===== src/rtl/nibbler_pkg.sv =====
// nibbler_pkg: shared opcode, state, bus-select and ALU-mode definitions for the Nibbler CPU
package nibbler_pkg;
   typedef enum logic [3:0] {
      OP_JC, OP_JNC, OP_JZ, OP_JNZ, OP_JMP, OP_LD, OP_ST, OP_ADDM,
      OP_LIT, OP_ADDI, OP_CMPI, OP_SUBI, OP_NORI, OP_IN, OP_OUT, OP_NOP
   } opcode_t;
   typedef enum logic [1:0] {FETCH0, FETCH1, EXEC} state_t;
   typedef enum logic [1:0] {BUS_IMM = 2'b00, BUS_MEM = 2'b01, BUS_IN = 2'b10} bus_sel_t;
   localparam logic [2:0] ALU_PASS_A   = 3'b000;
   localparam logic [2:0] ALU_SUB      = 3'b001;
   localparam logic [2:0] ALU_PASS_BUS = 3'b010;
   localparam logic [2:0] ALU_ADD      = 3'b011;
   localparam logic [2:0] ALU_NOR      = 3'b100;
endpackage


===== src/rtl/nibbler_pc.sv =====
// nibbler_pc: program counter register with increment and jump load (load wins)
module nibbler_pc #(
   parameter int ADDR_W = 12
) (
   input  logic              clk,
   input  logic              notReset,
   input  logic              inc,
   input  logic              load,
   input  logic [ADDR_W-1:0] d,
   output logic [ADDR_W-1:0] q
);
   always_ff @(posedge clk or negedge notReset)
      if (!notReset) q <= '0;
      else if (load) q <= d;
      else if (inc) q <= q + 1'b1;
endmodule


===== src/rtl/nibbler_control_unit.sv =====
// nibbler_control_unit: fetch/decode sequencer driving the Nibbler ALU, memories and flags
module nibbler_control_unit
   import nibbler_pkg::*;
#(
   parameter int ADDR_W = 12,
   parameter int N      = 4
) (
   input  logic              clk,
   input  logic              notReset,
   input  logic [7:0]        instr,
   input  logic              notC,
   input  logic              notZ,
   output logic [ADDR_W-1:0] imem_addr,
   output logic [ADDR_W-1:0] pc,
   output logic [2:0]        S,
   output logic              notCarryIn,
   output logic              loadA,
   output logic              loadOut,
   output logic [1:0]        busSel,
   output logic [N-1:0]      operand,
   output logic [ADDR_W-1:0] dmem_addr,
   output logic              dmem_we,
   output logic [1:0]        flags
);
   state_t state, state_nx;
   opcode_t op;
   logic [7:0] ir, addr_lo;
   logic take, flag_en;
   assign op = opcode_t'(ir[7:4]);
   assign imem_addr = pc;
   assign operand = ir[N-1:0];
   assign dmem_addr = {ir[3:0], addr_lo};
   // opcodes 0-7 carry a second byte (addr_lo)
   assign state_nx = state == FETCH0 ? (instr[7] ? EXEC : FETCH1) :
                     state == FETCH1 ? EXEC : FETCH0;
   always_ff @(posedge clk or negedge notReset)
      if (!notReset) begin
         state   <= FETCH0;
         ir      <= '0;
         addr_lo <= '0;
         flags   <= 2'b11;
      end else begin
         state <= state_nx;
         if (state == FETCH0) ir <= instr;
         if (state == FETCH1) addr_lo <= instr;
         if (flag_en) flags <= {notC, notZ};
      end
   always_comb begin
      S          = ALU_PASS_A;
      notCarryIn = 1'b1;
      busSel     = BUS_IMM;
      loadA      = 1'b0;
      loadOut    = 1'b0;
      dmem_we    = 1'b0;
      flag_en    = 1'b0;
      take       = 1'b0;
      if (state == EXEC)
         case (op)
            OP_JC:   take = !flags[1];
            OP_JNC:  take = flags[1];
            OP_JZ:   take = !flags[0];
            OP_JNZ:  take = flags[0];
            OP_JMP:  take = 1'b1;
            OP_LD:   begin S = ALU_PASS_BUS; busSel = BUS_MEM; loadA = 1'b1; flag_en = 1'b1; end
            OP_ST:   dmem_we = 1'b1;
            OP_ADDM: begin S = ALU_ADD; busSel = BUS_MEM; loadA = 1'b1; flag_en = 1'b1; end
            OP_LIT:  begin S = ALU_PASS_BUS; loadA = 1'b1; flag_en = 1'b1; end
            OP_ADDI: begin S = ALU_ADD; loadA = 1'b1; flag_en = 1'b1; end
            OP_CMPI: begin S = ALU_SUB; notCarryIn = 1'b0; flag_en = 1'b1; end
            OP_SUBI: begin S = ALU_SUB; notCarryIn = 1'b0; loadA = 1'b1; flag_en = 1'b1; end
            OP_NORI: begin S = ALU_NOR; loadA = 1'b1; flag_en = 1'b1; end
            OP_IN:   begin S = ALU_PASS_BUS; busSel = BUS_IN; loadA = 1'b1; flag_en = 1'b1; end
            OP_OUT:  loadOut = 1'b1;
            default: ;
         endcase
   end
   nibbler_pc #(.ADDR_W(ADDR_W)) u_pc (
      .clk      (clk),
      .notReset (notReset),
      .inc      (state != EXEC),
      .load     (take),
      .d        ({ir[3:0], addr_lo}),
      .q        (pc)
   );
endmodule


===== config.mk =====
export PLATFORM = ihp-sg13g2
export DESIGN_NAME = nibbler_control_unit
export DESIGN_NICKNAME = d
export VERILOG_FILES = /design/src/rtl/nibbler_pkg.sv /design/src/rtl/nibbler_pc.sv /design/src/rtl/nibbler_control_unit.sv
export SDC_FILE = /design/constraint.sdc
export NUM_CORES = 1
export LEC_CHECK = 0
export BUFFER_PORTS_ARGS = -buffer_cell sg13g2_buf_4
export CAP_MARGIN = 15
export CORE_AREA = 18 18 97 100
export DETAILED_ROUTE_END_ITERATION = 10
export DIE_AREA = 0 0 115 118
export PLACE_DENSITY_LB_ADDON = 0.15
export SLEW_MARGIN = 20
export SYNTH_ARGS = -nofsm -noshare
export SYNTH_HDL_FRONTEND = slang
export SYNTH_HIERARCHICAL = 1
export SYNTH_SLANG_ARGS = --single-unit

===== constraint.sdc =====
create_clock -name clk -period 1.6 [get_ports clk]
set_clock_uncertainty 0.05 [all_clocks]
set_input_delay 0.32 -clock clk [delete_from_list [all_inputs] [get_ports clk]]
set_output_delay 0.32 -clock clk [all_outputs]
set_load 0.005 [all_outputs]

==> results.py, run 1 <==
metrics = {
    "run_status": {
        "status": "finished, final reports clean",
    },
    "die": {
        "row_count": 21,
        "die_h_um": 118,
        "core-area_um2": 6249,
        "pin_count": 63,
        "nWellTaps": 0,
        "die_area_um2": 13570,
        "start_util": 0.4936,
        "die_x_um": 115,
    },
    "synth": {
        "synth_nets": 189,
        "ys_types": 28,
        "postSynthAreaPerCell_um2": 17.43,
        "netlist_area_um2": 3084,
        "ys_seq_elements": 32,
        "ys_seq_area_frac": 0.5082,
        "synthCells": 177,
        "synth-main-ff-cell": "dfrbpq_1",
        "yosys_warnings": 4,
    },
    "power_and_ir_drop": {
        "p_comb_frac": 0.333,
        "switching_share": 0.2503,
        "sequentialPowerShare": 0.547,
        "clkPwrFrac": 0.120,
        "power.internal_mw": 2.362,
        "powerDensity_nw_per_um2": 785.8,
        "vdd_drop_max_mv": 12.04,
        "p_leak_nw": 170.0,
        "p_switching_mw": 0.7886,
    },
    "global_route": {
        "overflow": 0,
        "grt_max_degree": 9,
        "grt_usage": 0.06516,
        "grt_pass1_vias": 1421,
        "antenna_found_initial": 0,
        "grt_pass1_wl_mm": 9.518,
    },
    "cells_and_area": {
        "syn_to_final_growth_pct": 30.00,
        "stdcell_area_um2": 4010,
        "diodes": 0,
        "final_cells": 237,
        "layout_common_cells": "buf_4, dfrbpq_1, nand2_1",
        "drive_gt1_frac": 0.3629,
        "fin_nets": 251,
        "fill_cells": 310,
        "final_common_cell": "buf_4",
    },
    "critical_path": {
        "required_ps": 1230,
        "cp_slowest_cell": "dfrbpq_1",
        "r2r_slack_ps": 160,
        "crit_fanout": 8,
        "worst_path_most_repeated_cell": "buf_4",
        "cp_slowest_stage_delay_ps": 200,
        "critPathKind": "flop to output port",
        "worstPathCellList": "nand2b_2 > buf_4 > inv_4 > nand3_1 > nor3_2 > buf_4",
        "critPathTopFamily": "simple AND/OR/NAND/NOR gates",
        "crit_path_start_kind": "flop",
        "crit_arrival_ps": 1080,
        "worst-path-buf-inv": 3,
        "critPathCaptureType": "output port",
    },
    "timing": {
        "period_minus_slack_ps": 1450,
        "max-slew-margin-rel": 0.8670,
        "timing.final.crit_share": 0.9063,
        "finalHoldViolCount": 0,
        "slew_violations": 0,
        "tns_ps": 0,
        "setup_viol": 0,
        "tightest_slew_ps": 333.4,
        "fmax_ghz": 0.6896,
        "drv_fanout": 0,
        "rsz0062_at_grt": "false",
    },
    "clock_tree": {
        "ctsHtreeMaxLevel": 3,
        "clock_latency_ps": 220,
        "clock_sinks": 32,
        "clock_path_buffers": 2,
        "path_clk_slew_ps": 40,
        "clockRootBuffer": "buf_4",
        "cts_tree": "done",
        "numCtsBuffers": 9,
    },
    "routing": {
        "viasPerCell": 5.789,
        "wl_metal4_um": 157,
        "firstDrtPassIters": 4,
        "routedLengthmetal2_mm": 3.333,
        "dr_total_vias": 1372,
        "drt-initial-drc-count": 108,
        "wl_per_cell_um": 25.85,
        "wl_metal3_mm": 2.636,
        "antenna_left": 0,
        "drt_wl_total_mm": 6.127,
        "drc": 0,
    },
    "hold_path": {
        "hold_class": "input pin to flop",
    },
    "place": {
        "gp_congestion": 0.5384,
        "dp.cells": 227,
        "port_buffers": 62,
        "dpl-instance-area_um2": 3848,
        "hpwl_mm": 4.989,
    },
    "run": {
        "drv_cap": 0,
    },
}
-- registers in the layout (all words and copies together) (netlist names) --
signal   cells
ir           8
state        2
u_pc/q      12
addr_lo      8
flags        2
-- cells by family (layout without fill, tap and decap cells) --
logic type | after synthesis | after routing | synth area share
simple gates | 57 | 57 | 0.1659
buf+inv | 38 | 98 | 0.1029
flops | 32 | 32 | 0.5082
compound gates | 21 | 21 | 0.06647
mux | 17 | 17 | 0.1000
xor+xnor | 12 | 12 | 0.05647
-- path summary, 6_finish.rpt --
check	startpoint	endpoint	cells past startpoint
hold / removal	instr[7]	state[0]$_DFF_PN0_	2
setup reg to reg	state[0]$_DFF_PN0_	u_pc/q[7]$_DFFE_PN0P_	7
hold reg to reg	state[0]$_DFF_PN0_	state[0]$_DFF_PN0_	1
min in group asynchronous	notReset	u_pc/q[10]$_DFFE_PN0P_	1
setup / recovery	state[0]$_DFF_PN0_	S[2]	6
max in group asynchronous	notReset	addr_lo[0]$_DFFE_PN0P_	3
-- layout make-up --
cell class,count,area (um2),share of cell area
flip-flops and latches,32,1568,0.3910
multi-input cells,107,1214,0.3027
repair buffers,79,1034,0.2579
clock buffers,9,130.6,0.03258
inverters,10,63.50,0.01584
-- synth_stat cells, drive strengths merged (6+ instances only) --
master | n | share of area
inv | 10 | 0.021
nor2 | 9 | 0.021
buf | 28 | 0.082
nor3 | 11 | 0.035
xnor2 | 9 | 0.042
nand3 | 6 | 0.018
dfrbpq | 32 | 0.51
nand2 | 22 | 0.053
o21ai | 16 | 0.047
mux2 | 17 | 0.10
-- through the flow --
step	power, mW	worst slack [ps]	hold slack [ps]	util
3_5_place_dp	2.788	268.1	238.5	0.6159
4_1_cts	3.181	26.17	189.6	0.6368
6_report	3.151	149.9	194.1	0.6417
3_3_place_gp	2.768	312.3	232.9	0.6159
2_1_floorplan	2.177	401.5	218.5	-
5_1_grt	3.332	5.675	180.8	0.6417
-- power by group through the flow --
stage / clock, mW / combinational [mW] / sequential, mW
2_1_floorplan: 0 / 0.518 / 1.66
3_3_place_gp: 0 / 1.04 / 1.73
3_5_place_dp: 0 / 1.05 / 1.74
4_1_cts: 0.393 / 1.06 / 1.73
5_1_grt: 0.426 / 1.14 / 1.77
6_report: 0.379 / 1.05 / 1.72
-- per-layer routing --
layer   GRT usage  up-vias  part of all wire
Metal1          -      723                 -
Metal2     0.1712      622              0.54
Metal3    0.09456       27              0.43
Metal4   0.002383        0             0.026
Metal5          0        -                 0
-- repair_timing --
item / 4_1_cts / 5_1_grt
setup buffers: 0 / 1
hold buffers: 0 / 0
resized for setup: 0 / 5
setup endpoints to repair: 0 / 3
(Power assumes the default switching activity.)
==> run 2, diff against run 1 <==
--- a/config.mk
+++ b/config.mk
@@ -10,8 +10,8 @@
 export CORE_AREA = 18 18 97 100
 export DETAILED_ROUTE_END_ITERATION = 10
 export DIE_AREA = 0 0 115 118
+export GPL_TIMING_DRIVEN = 0
 export PLACE_DENSITY_LB_ADDON = 0.15
-export SLEW_MARGIN = 20
 export SYNTH_ARGS = -nofsm -noshare
 export SYNTH_HDL_FRONTEND = slang
 export SYNTH_HIERARCHICAL = 1
==> run 2 against run 1 <==
Effect of this change:
- die area unchanged
- non-clock buffer count is 26 higher
- sequential share of layout area fell by 2.2 points
- largest power group unchanged
- routed wire length rose by 1.6%
- flip-flop and latch count unchanged
- via count up 3.6%
- clock-buffer cell count unchanged
- highest routed layer unchanged
- critical path depth grew 2
- global-route usage is 0.11 points higher
- critical path type unchanged
- total power rose by 3.1%
==> results.py, run 2 (synthesis results as in run 1) <==
metrics = {
    "clock_tree": {
        "cts_tree": "done",
        "clockRootBuffer": "buf_4",
        "ctsHtreeMaxLevel": 3,
        "numCtsBuffers": 9,
        "clock_latency_ps": 210,
        "clock_path_buffers": 2,
        "path_clk_slew_ps": 40,
        "clock_sinks": 32,
    },
    "routing": {
        "wl_metal4_um": 118,
        "drt_wl_total_mm": 6.228,
        "viasPerCell": 5.407,
        "drc": 0,
        "dr_total_vias": 1422,
        "antenna_left": 0,
        "wl_per_cell_um": 23.68,
        "wl_metal3_mm": 2.722,
        "routedLengthmetal2_mm": 3.388,
        "firstDrtPassIters": 4,
        "drt-initial-drc-count": 69,
    },
    "die": {
        "die_area_um2": 13570,
        "core-area_um2": 6249,
        "pin_count": 63,
        "nWellTaps": 0,
        "row_count": 21,
        "die_x_um": 115,
        "die_h_um": 118,
        "start_util": 0.4936,
    },
    "critical_path": {
        "crit_arrival_ps": 1130,
        "r2r_slack_ps": 130,
        "critPathCaptureType": "output port",
        "crit_path_start_kind": "flop",
        "r2r.worst_path.cells": 9,
        "required_ps": 1230,
        "crit_fanout": 8,
        "worstReg2RegEnd": "u_pc/q[10]$_DFFE_PN0P_",
        "critPathKind": "flop to output port",
        "r2r-start": "state[0]$_DFF_PN0_",
        "startpoint": "state[0]$_DFF_PN0_",
    },
    "power_and_ir_drop": {
        "p_comb_frac": 0.361,
        "switching_share": 0.2453,
        "p_switching_mw": 0.7966,
        "vdd_drop_max_mv": 5.332,
        "sequentialPowerShare": 0.524,
        "clkPwrFrac": 0.115,
        "power.internal_mw": 2.451,
        "powerDensity_nw_per_um2": 764.9,
        "p_leak_nw": 158.1,
    },
    "timing": {
        "setup_slack_ps": 95.96,
        "whs_ps": 191.8,
        "drv_fanout": 0,
        "max-slew-margin-rel": 0.9096,
        "fmax_ghz": 0.6649,
        "tns_ps": 0,
        "slew_violations": 0,
        "setup_viol": 0,
        "period_minus_slack_ps": 1504,
        "timing.final.crit_share": 0.9400,
        "rsz0062_at_grt": "false",
        "finalHoldViolCount": 0,
        "tightest_slew_ps": 226.6,
    },
    "place": {
        "gp_congestion": 0.5182,
        "dpl-instance-area_um2": 4079,
        "port_buffers": 62,
        "dpl_worst_slack_ps": -151.6,
        "hpwl_mm": 5.099,
    },
    "run": {
        "drv_cap": 0,
    },
    "cells_and_area": {
        "top_regs": "u_pc/q x12, addr_lo x8, ir x8",
        "fill_cells": 313,
        "largest-register": "u_pc/q",
        "stdcell_area_um2": 4246,
        "largest_reg_flops": 12,
        "fin_nets": 277,
        "syn_to_final_growth_pct": 37.65,
        "diodes": 0,
        "final_common_cell": "buf_4",
        "layout_common_cells": "buf_4, buf_1, dfrbpq_1",
        "drive_gt1_frac": 0.3536,
        "final_core_util": 0.6794,
    },
    "global_route": {
        "grt_pass1_wl_mm": 9.849,
        "overflow": 0,
        "grt_usage": 0.06623,
        "grt_pass1_vias": 1492,
        "grt_max_degree": 9,
        "antenna_found_initial": 0,
    },
    "hold_path": {
        "hold_end": "state[0]$_DFF_PN0_",
        "min_from": "instr[7]",
        "holdPathStages": 2,
        "hold_class": "input pin to flop",
    },
    "run_status": {
        "status": "finished, final reports clean",
    },
}
## run 2: worst max path at each step
stage / end / slack, ps / depth (start not counted)
after floorplan: u_pc/q[0]$_DFFE_PN0P_ / 400 / 8
after global placement: u_pc/q[0]$_DFFE_PN0P_ / 150 / 7
after detailed placement: u_pc/q[0]$_DFFE_PN0P_ / -150 / 10
after CTS: S[2] / 10 / 7
after global routing: u_pc/q[10]$_DFFE_PN0P_ / 2 / 9
final: loadOut / 100 / 8
## run 2: power by group through the flow
stage / sequential [mW] / clock, mW / combinational [mW]
after global placement: 1.71 / 0 / 1.14
final: 1.70 / 0.375 / 1.17
after detailed placement: 1.72 / 0 / 1.18
after global routing: 1.74 / 0.415 / 1.29
after floorplan: 1.66 / 0 / 0.518
after CTS: 1.71 / 0.385 / 1.19
## run 2: per-stage QoR
stage / instances / power (mW)
final: 263 / 3.248
after global routing: 263 / 3.447
after CTS: 262 / 3.282
after detailed placement: 252 / 2.895
after global placement: 239 / 2.846
after floorplan: 177 / 2.177
## run 2: what timing repair did
action                     CTS  global route
setup buffers                1             1
setup endpoints to repair    8            11
hold buffers                 0             0
pin swaps                    1             0
resized for setup            1             6
## run 2: layout make-up
type,instances,area (um2),share of cell area
inverters,10,63.50,0.01496
repair buffers,77,1023,0.2410
clock buffers,9,130.6,0.03077
multi-input cells,107,1207,0.2842
flip-flops and latches,32,1568,0.3692
plain buffers,28,254.0,0.05983
## run 2: worst max-delay path: stages, from the launching register on
cell and delay [ps]:
dfrbpq_1 210, nand2b_2 130, buf_8 80, buf_4 90, inv_4 30, nand3_1 110
buf_1 100, nor2_1 70, buf_4 100
## run 2: metal layers
layer	GRT usage	vias to the layer above	part of all wire
Metal1	-	770	-
Metal2	0.1698	627	0.54
Metal3	0.1001	25	0.44
Metal4	0.001702	0	0.019
Metal5	0	-	0
==> run 3, diff against run 2 <==
--- a/config.mk
+++ b/config.mk
@@ -11,7 +11,7 @@
 export DETAILED_ROUTE_END_ITERATION = 10
 export DIE_AREA = 0 0 115 118
 export GPL_TIMING_DRIVEN = 0
-export PLACE_DENSITY_LB_ADDON = 0.15
+export PLACE_DENSITY = 0.79
 export SYNTH_ARGS = -nofsm -noshare
 export SYNTH_HDL_FRONTEND = slang
 export SYNTH_HIERARCHICAL = 1
==> run 3 against run 2 <==
Effect of this change:
- largest power group unchanged
- clock power grew 3%
- final area rose by 0.30%
- critical endpoint is now busSel[1]
- register-to-register slack worse by 40 ps
- highest routed layer is now Metal5
- global-route usage fell by 0.17 points
- flip-flop and latch count stayed put
- die area stayed put
- sequential share of layout area decreased by 0.11 points
==> results.py, run 3 (synthesis results as in run 1) <==
metrics = {
    "run_status": {
        "status": "finished, final reports clean",
    },
    "place": {
        "hpwl_mm": 4.944,
        "port_buffers": 62,
        "dpl_worst_slack_ps": -94.74,
        "dpl-instance-area_um2": 4079,
        "gp_congestion": 0.5064,
        "dp.cells": 252,
    },
    "cells_and_area": {
        "final_common_cell": "buf_4",
        "layout_common_cells": "buf_4, buf_1, dfrbpq_1",
        "final_core_util": 0.6815,
        "diodes": 0,
        "final_cells": 263,
        "drive_gt1_frac": 0.3574,
        "largest-register": "u_pc/q",
        "fin_nets": 277,
        "fill_cells": 306,
        "syn_to_final_growth_pct": 38.06,
        "stdcell_area_um2": 4258,
        "top_regs": "u_pc/q x12, addr_lo x8, ir x8",
        "largest_reg_flops": 12,
    },
    "power_and_ir_drop": {
        "power.internal_mw": 2.450,
        "vdd_drop_max_mv": 3.959,
        "powerDensity_nw_per_um2": 766.7,
        "p_comb_frac": 0.360,
        "p_leak_nw": 158.6,
        "switching_share": 0.2496,
        "sequentialPowerShare": 0.522,
        "p_switching_mw": 0.8151,
        "clkPwrFrac": 0.118,
    },
    "global_route": {
        "grt_max_degree": 9,
        "grt_pass1_vias": 1513,
        "grt_pass1_wl_mm": 9.741,
        "overflow": 0,
        "grt_usage": 0.06455,
        "antenna_found_initial": 0,
    },
    "timing": {
        "tns_ps": 0,
        "period_minus_slack_ps": 1508,
        "max-slew-margin-rel": 0.9098,
        "setup_viol": 0,
        "finalHoldViolCount": 0,
        "timing.final.crit_share": 0.9425,
        "drv_fanout": 0,
        "slew_violations": 0,
        "setup_slack_ps": 91.98,
        "fmax_ghz": 0.6631,
        "tightest_slew_ps": 226.3,
    },
    "critical_path": {
        "critPathCaptureType": "output port",
        "crit_arrival_ps": 1140,
        "critPathKind": "flop to output port",
        "crit_fanout": 8,
        "required_ps": 1230,
        "crit_path_start_kind": "flop",
    },
    "routing": {
        "antenna_left": 0,
        "drc": 0,
        "viasPerCell": 5.373,
        "routedLengthmetal2_mm": 3.412,
        "drt_wl_total_mm": 6.252,
        "firstDrtPassIters": 4,
        "wl_metal3_mm": 2.756,
        "wl_per_cell_um": 23.77,
        "wl_metal4_um": 79,
        "dr_total_vias": 1413,
        "drt-initial-drc-count": 80,
    },
    "clock_tree": {
        "clock_path_buffers": 2,
        "cts_tree": "done",
        "postCtsHoldBufs": 0,
        "path_clk_slew_ps": 40,
        "numCtsBuffers": 9,
        "clockRootBuffer": "buf_4",
        "clock_sinks": 32,
        "clock_latency_ps": 220,
        "ctsHtreeMaxLevel": 3,
    },
    "run": {
        "drv_cap": 0,
    },
    "die": {
        "row_count": 21,
        "start_util": 0.4936,
        "core-area_um2": 6249,
        "die_h_um": 118,
        "pin_count": 63,
        "nWellTaps": 0,
        "die_area_um2": 13570,
        "die_x_um": 115,
    },
    "hold_path": {
        "hold_class": "input pin to flop",
    },
}
run 3: path summary, 6_finish.rpt:
path	start	to	slack (ps)	cells after the start
hold / removal	instr[7]	state[0]$_DFF_PN0_	200	2
hold reg to reg	state[1]$_DFF_PN0_	state[1]$_DFF_PN0_	260	1
setup reg to reg	ir[5]$_DFFE_PN0P_	u_pc/q[1]$_DFFE_PN0P_	90	10
max in group asynchronous	notReset	addr_lo[7]$_DFFE_PN0P_	820	3
min in group asynchronous	notReset	u_pc/q[4]$_DFFE_PN0P_	380	2
setup / recovery	state[0]$_DFF_PN0_	busSel[1]	90	7
run 3: area by class of cell:
class,count,area [um2],share of cell area
inverter,10,63.50,0.01491
sequential,32,1568,0.3681
multi-input combinational,107,1221,0.2867
buffer,28,254.0,0.05965
timing repair buffer,77,1022,0.2399
clock buffer,9,130.6,0.03068
run 3: power groups by stage:
stage / Sequential (mW) / Clock (mW) / Combinational [mW]
2_1_floorplan: 1.66 / 0 / 0.518
3_3_place_gp: 1.71 / 0 / 1.14
4_1_cts: 1.71 / 0.393 / 1.19
3_5_place_dp: 1.72 / 0 / 1.18
5_1_grt: 1.74 / 0.421 / 1.29
6_report: 1.70 / 0.385 / 1.18
run 3: repair_timing:
item,in CTS,in global routing
endpoints found under the setup margin,10,12
cloned,0,0
setup buffers,0,2
endpoints found under the hold margin,0,0
pin swaps,0,1
resized for setup,2,6
run 3: metal layers:
layer	vias to the layer above	global-route usage	share of wire
Metal5	-	0	0.00048
Metal4	3	0	0.013
Metal3	27	0.1028	0.44
Metal2	612	0.1607	0.55
Metal1	771	-	-
run 3: through the flow:
step                hold slack (ps)  total power, mW
floorplan                     218.5            2.177
global placement              234.0            2.848
detailed placement            248.9            2.894
CTS                           186.5            3.290
global route                  179.2            3.457
finish                        200.1            3.265
run 3: worst max-delay path, cell delays in order (launching register included):
cell,delay (ps)
dfrbpq_1,210
nand2b_2,130
buf_8,80
buf_4,100
inv_4,30
nand3_1,160
nor3_2,110
buf_4,120
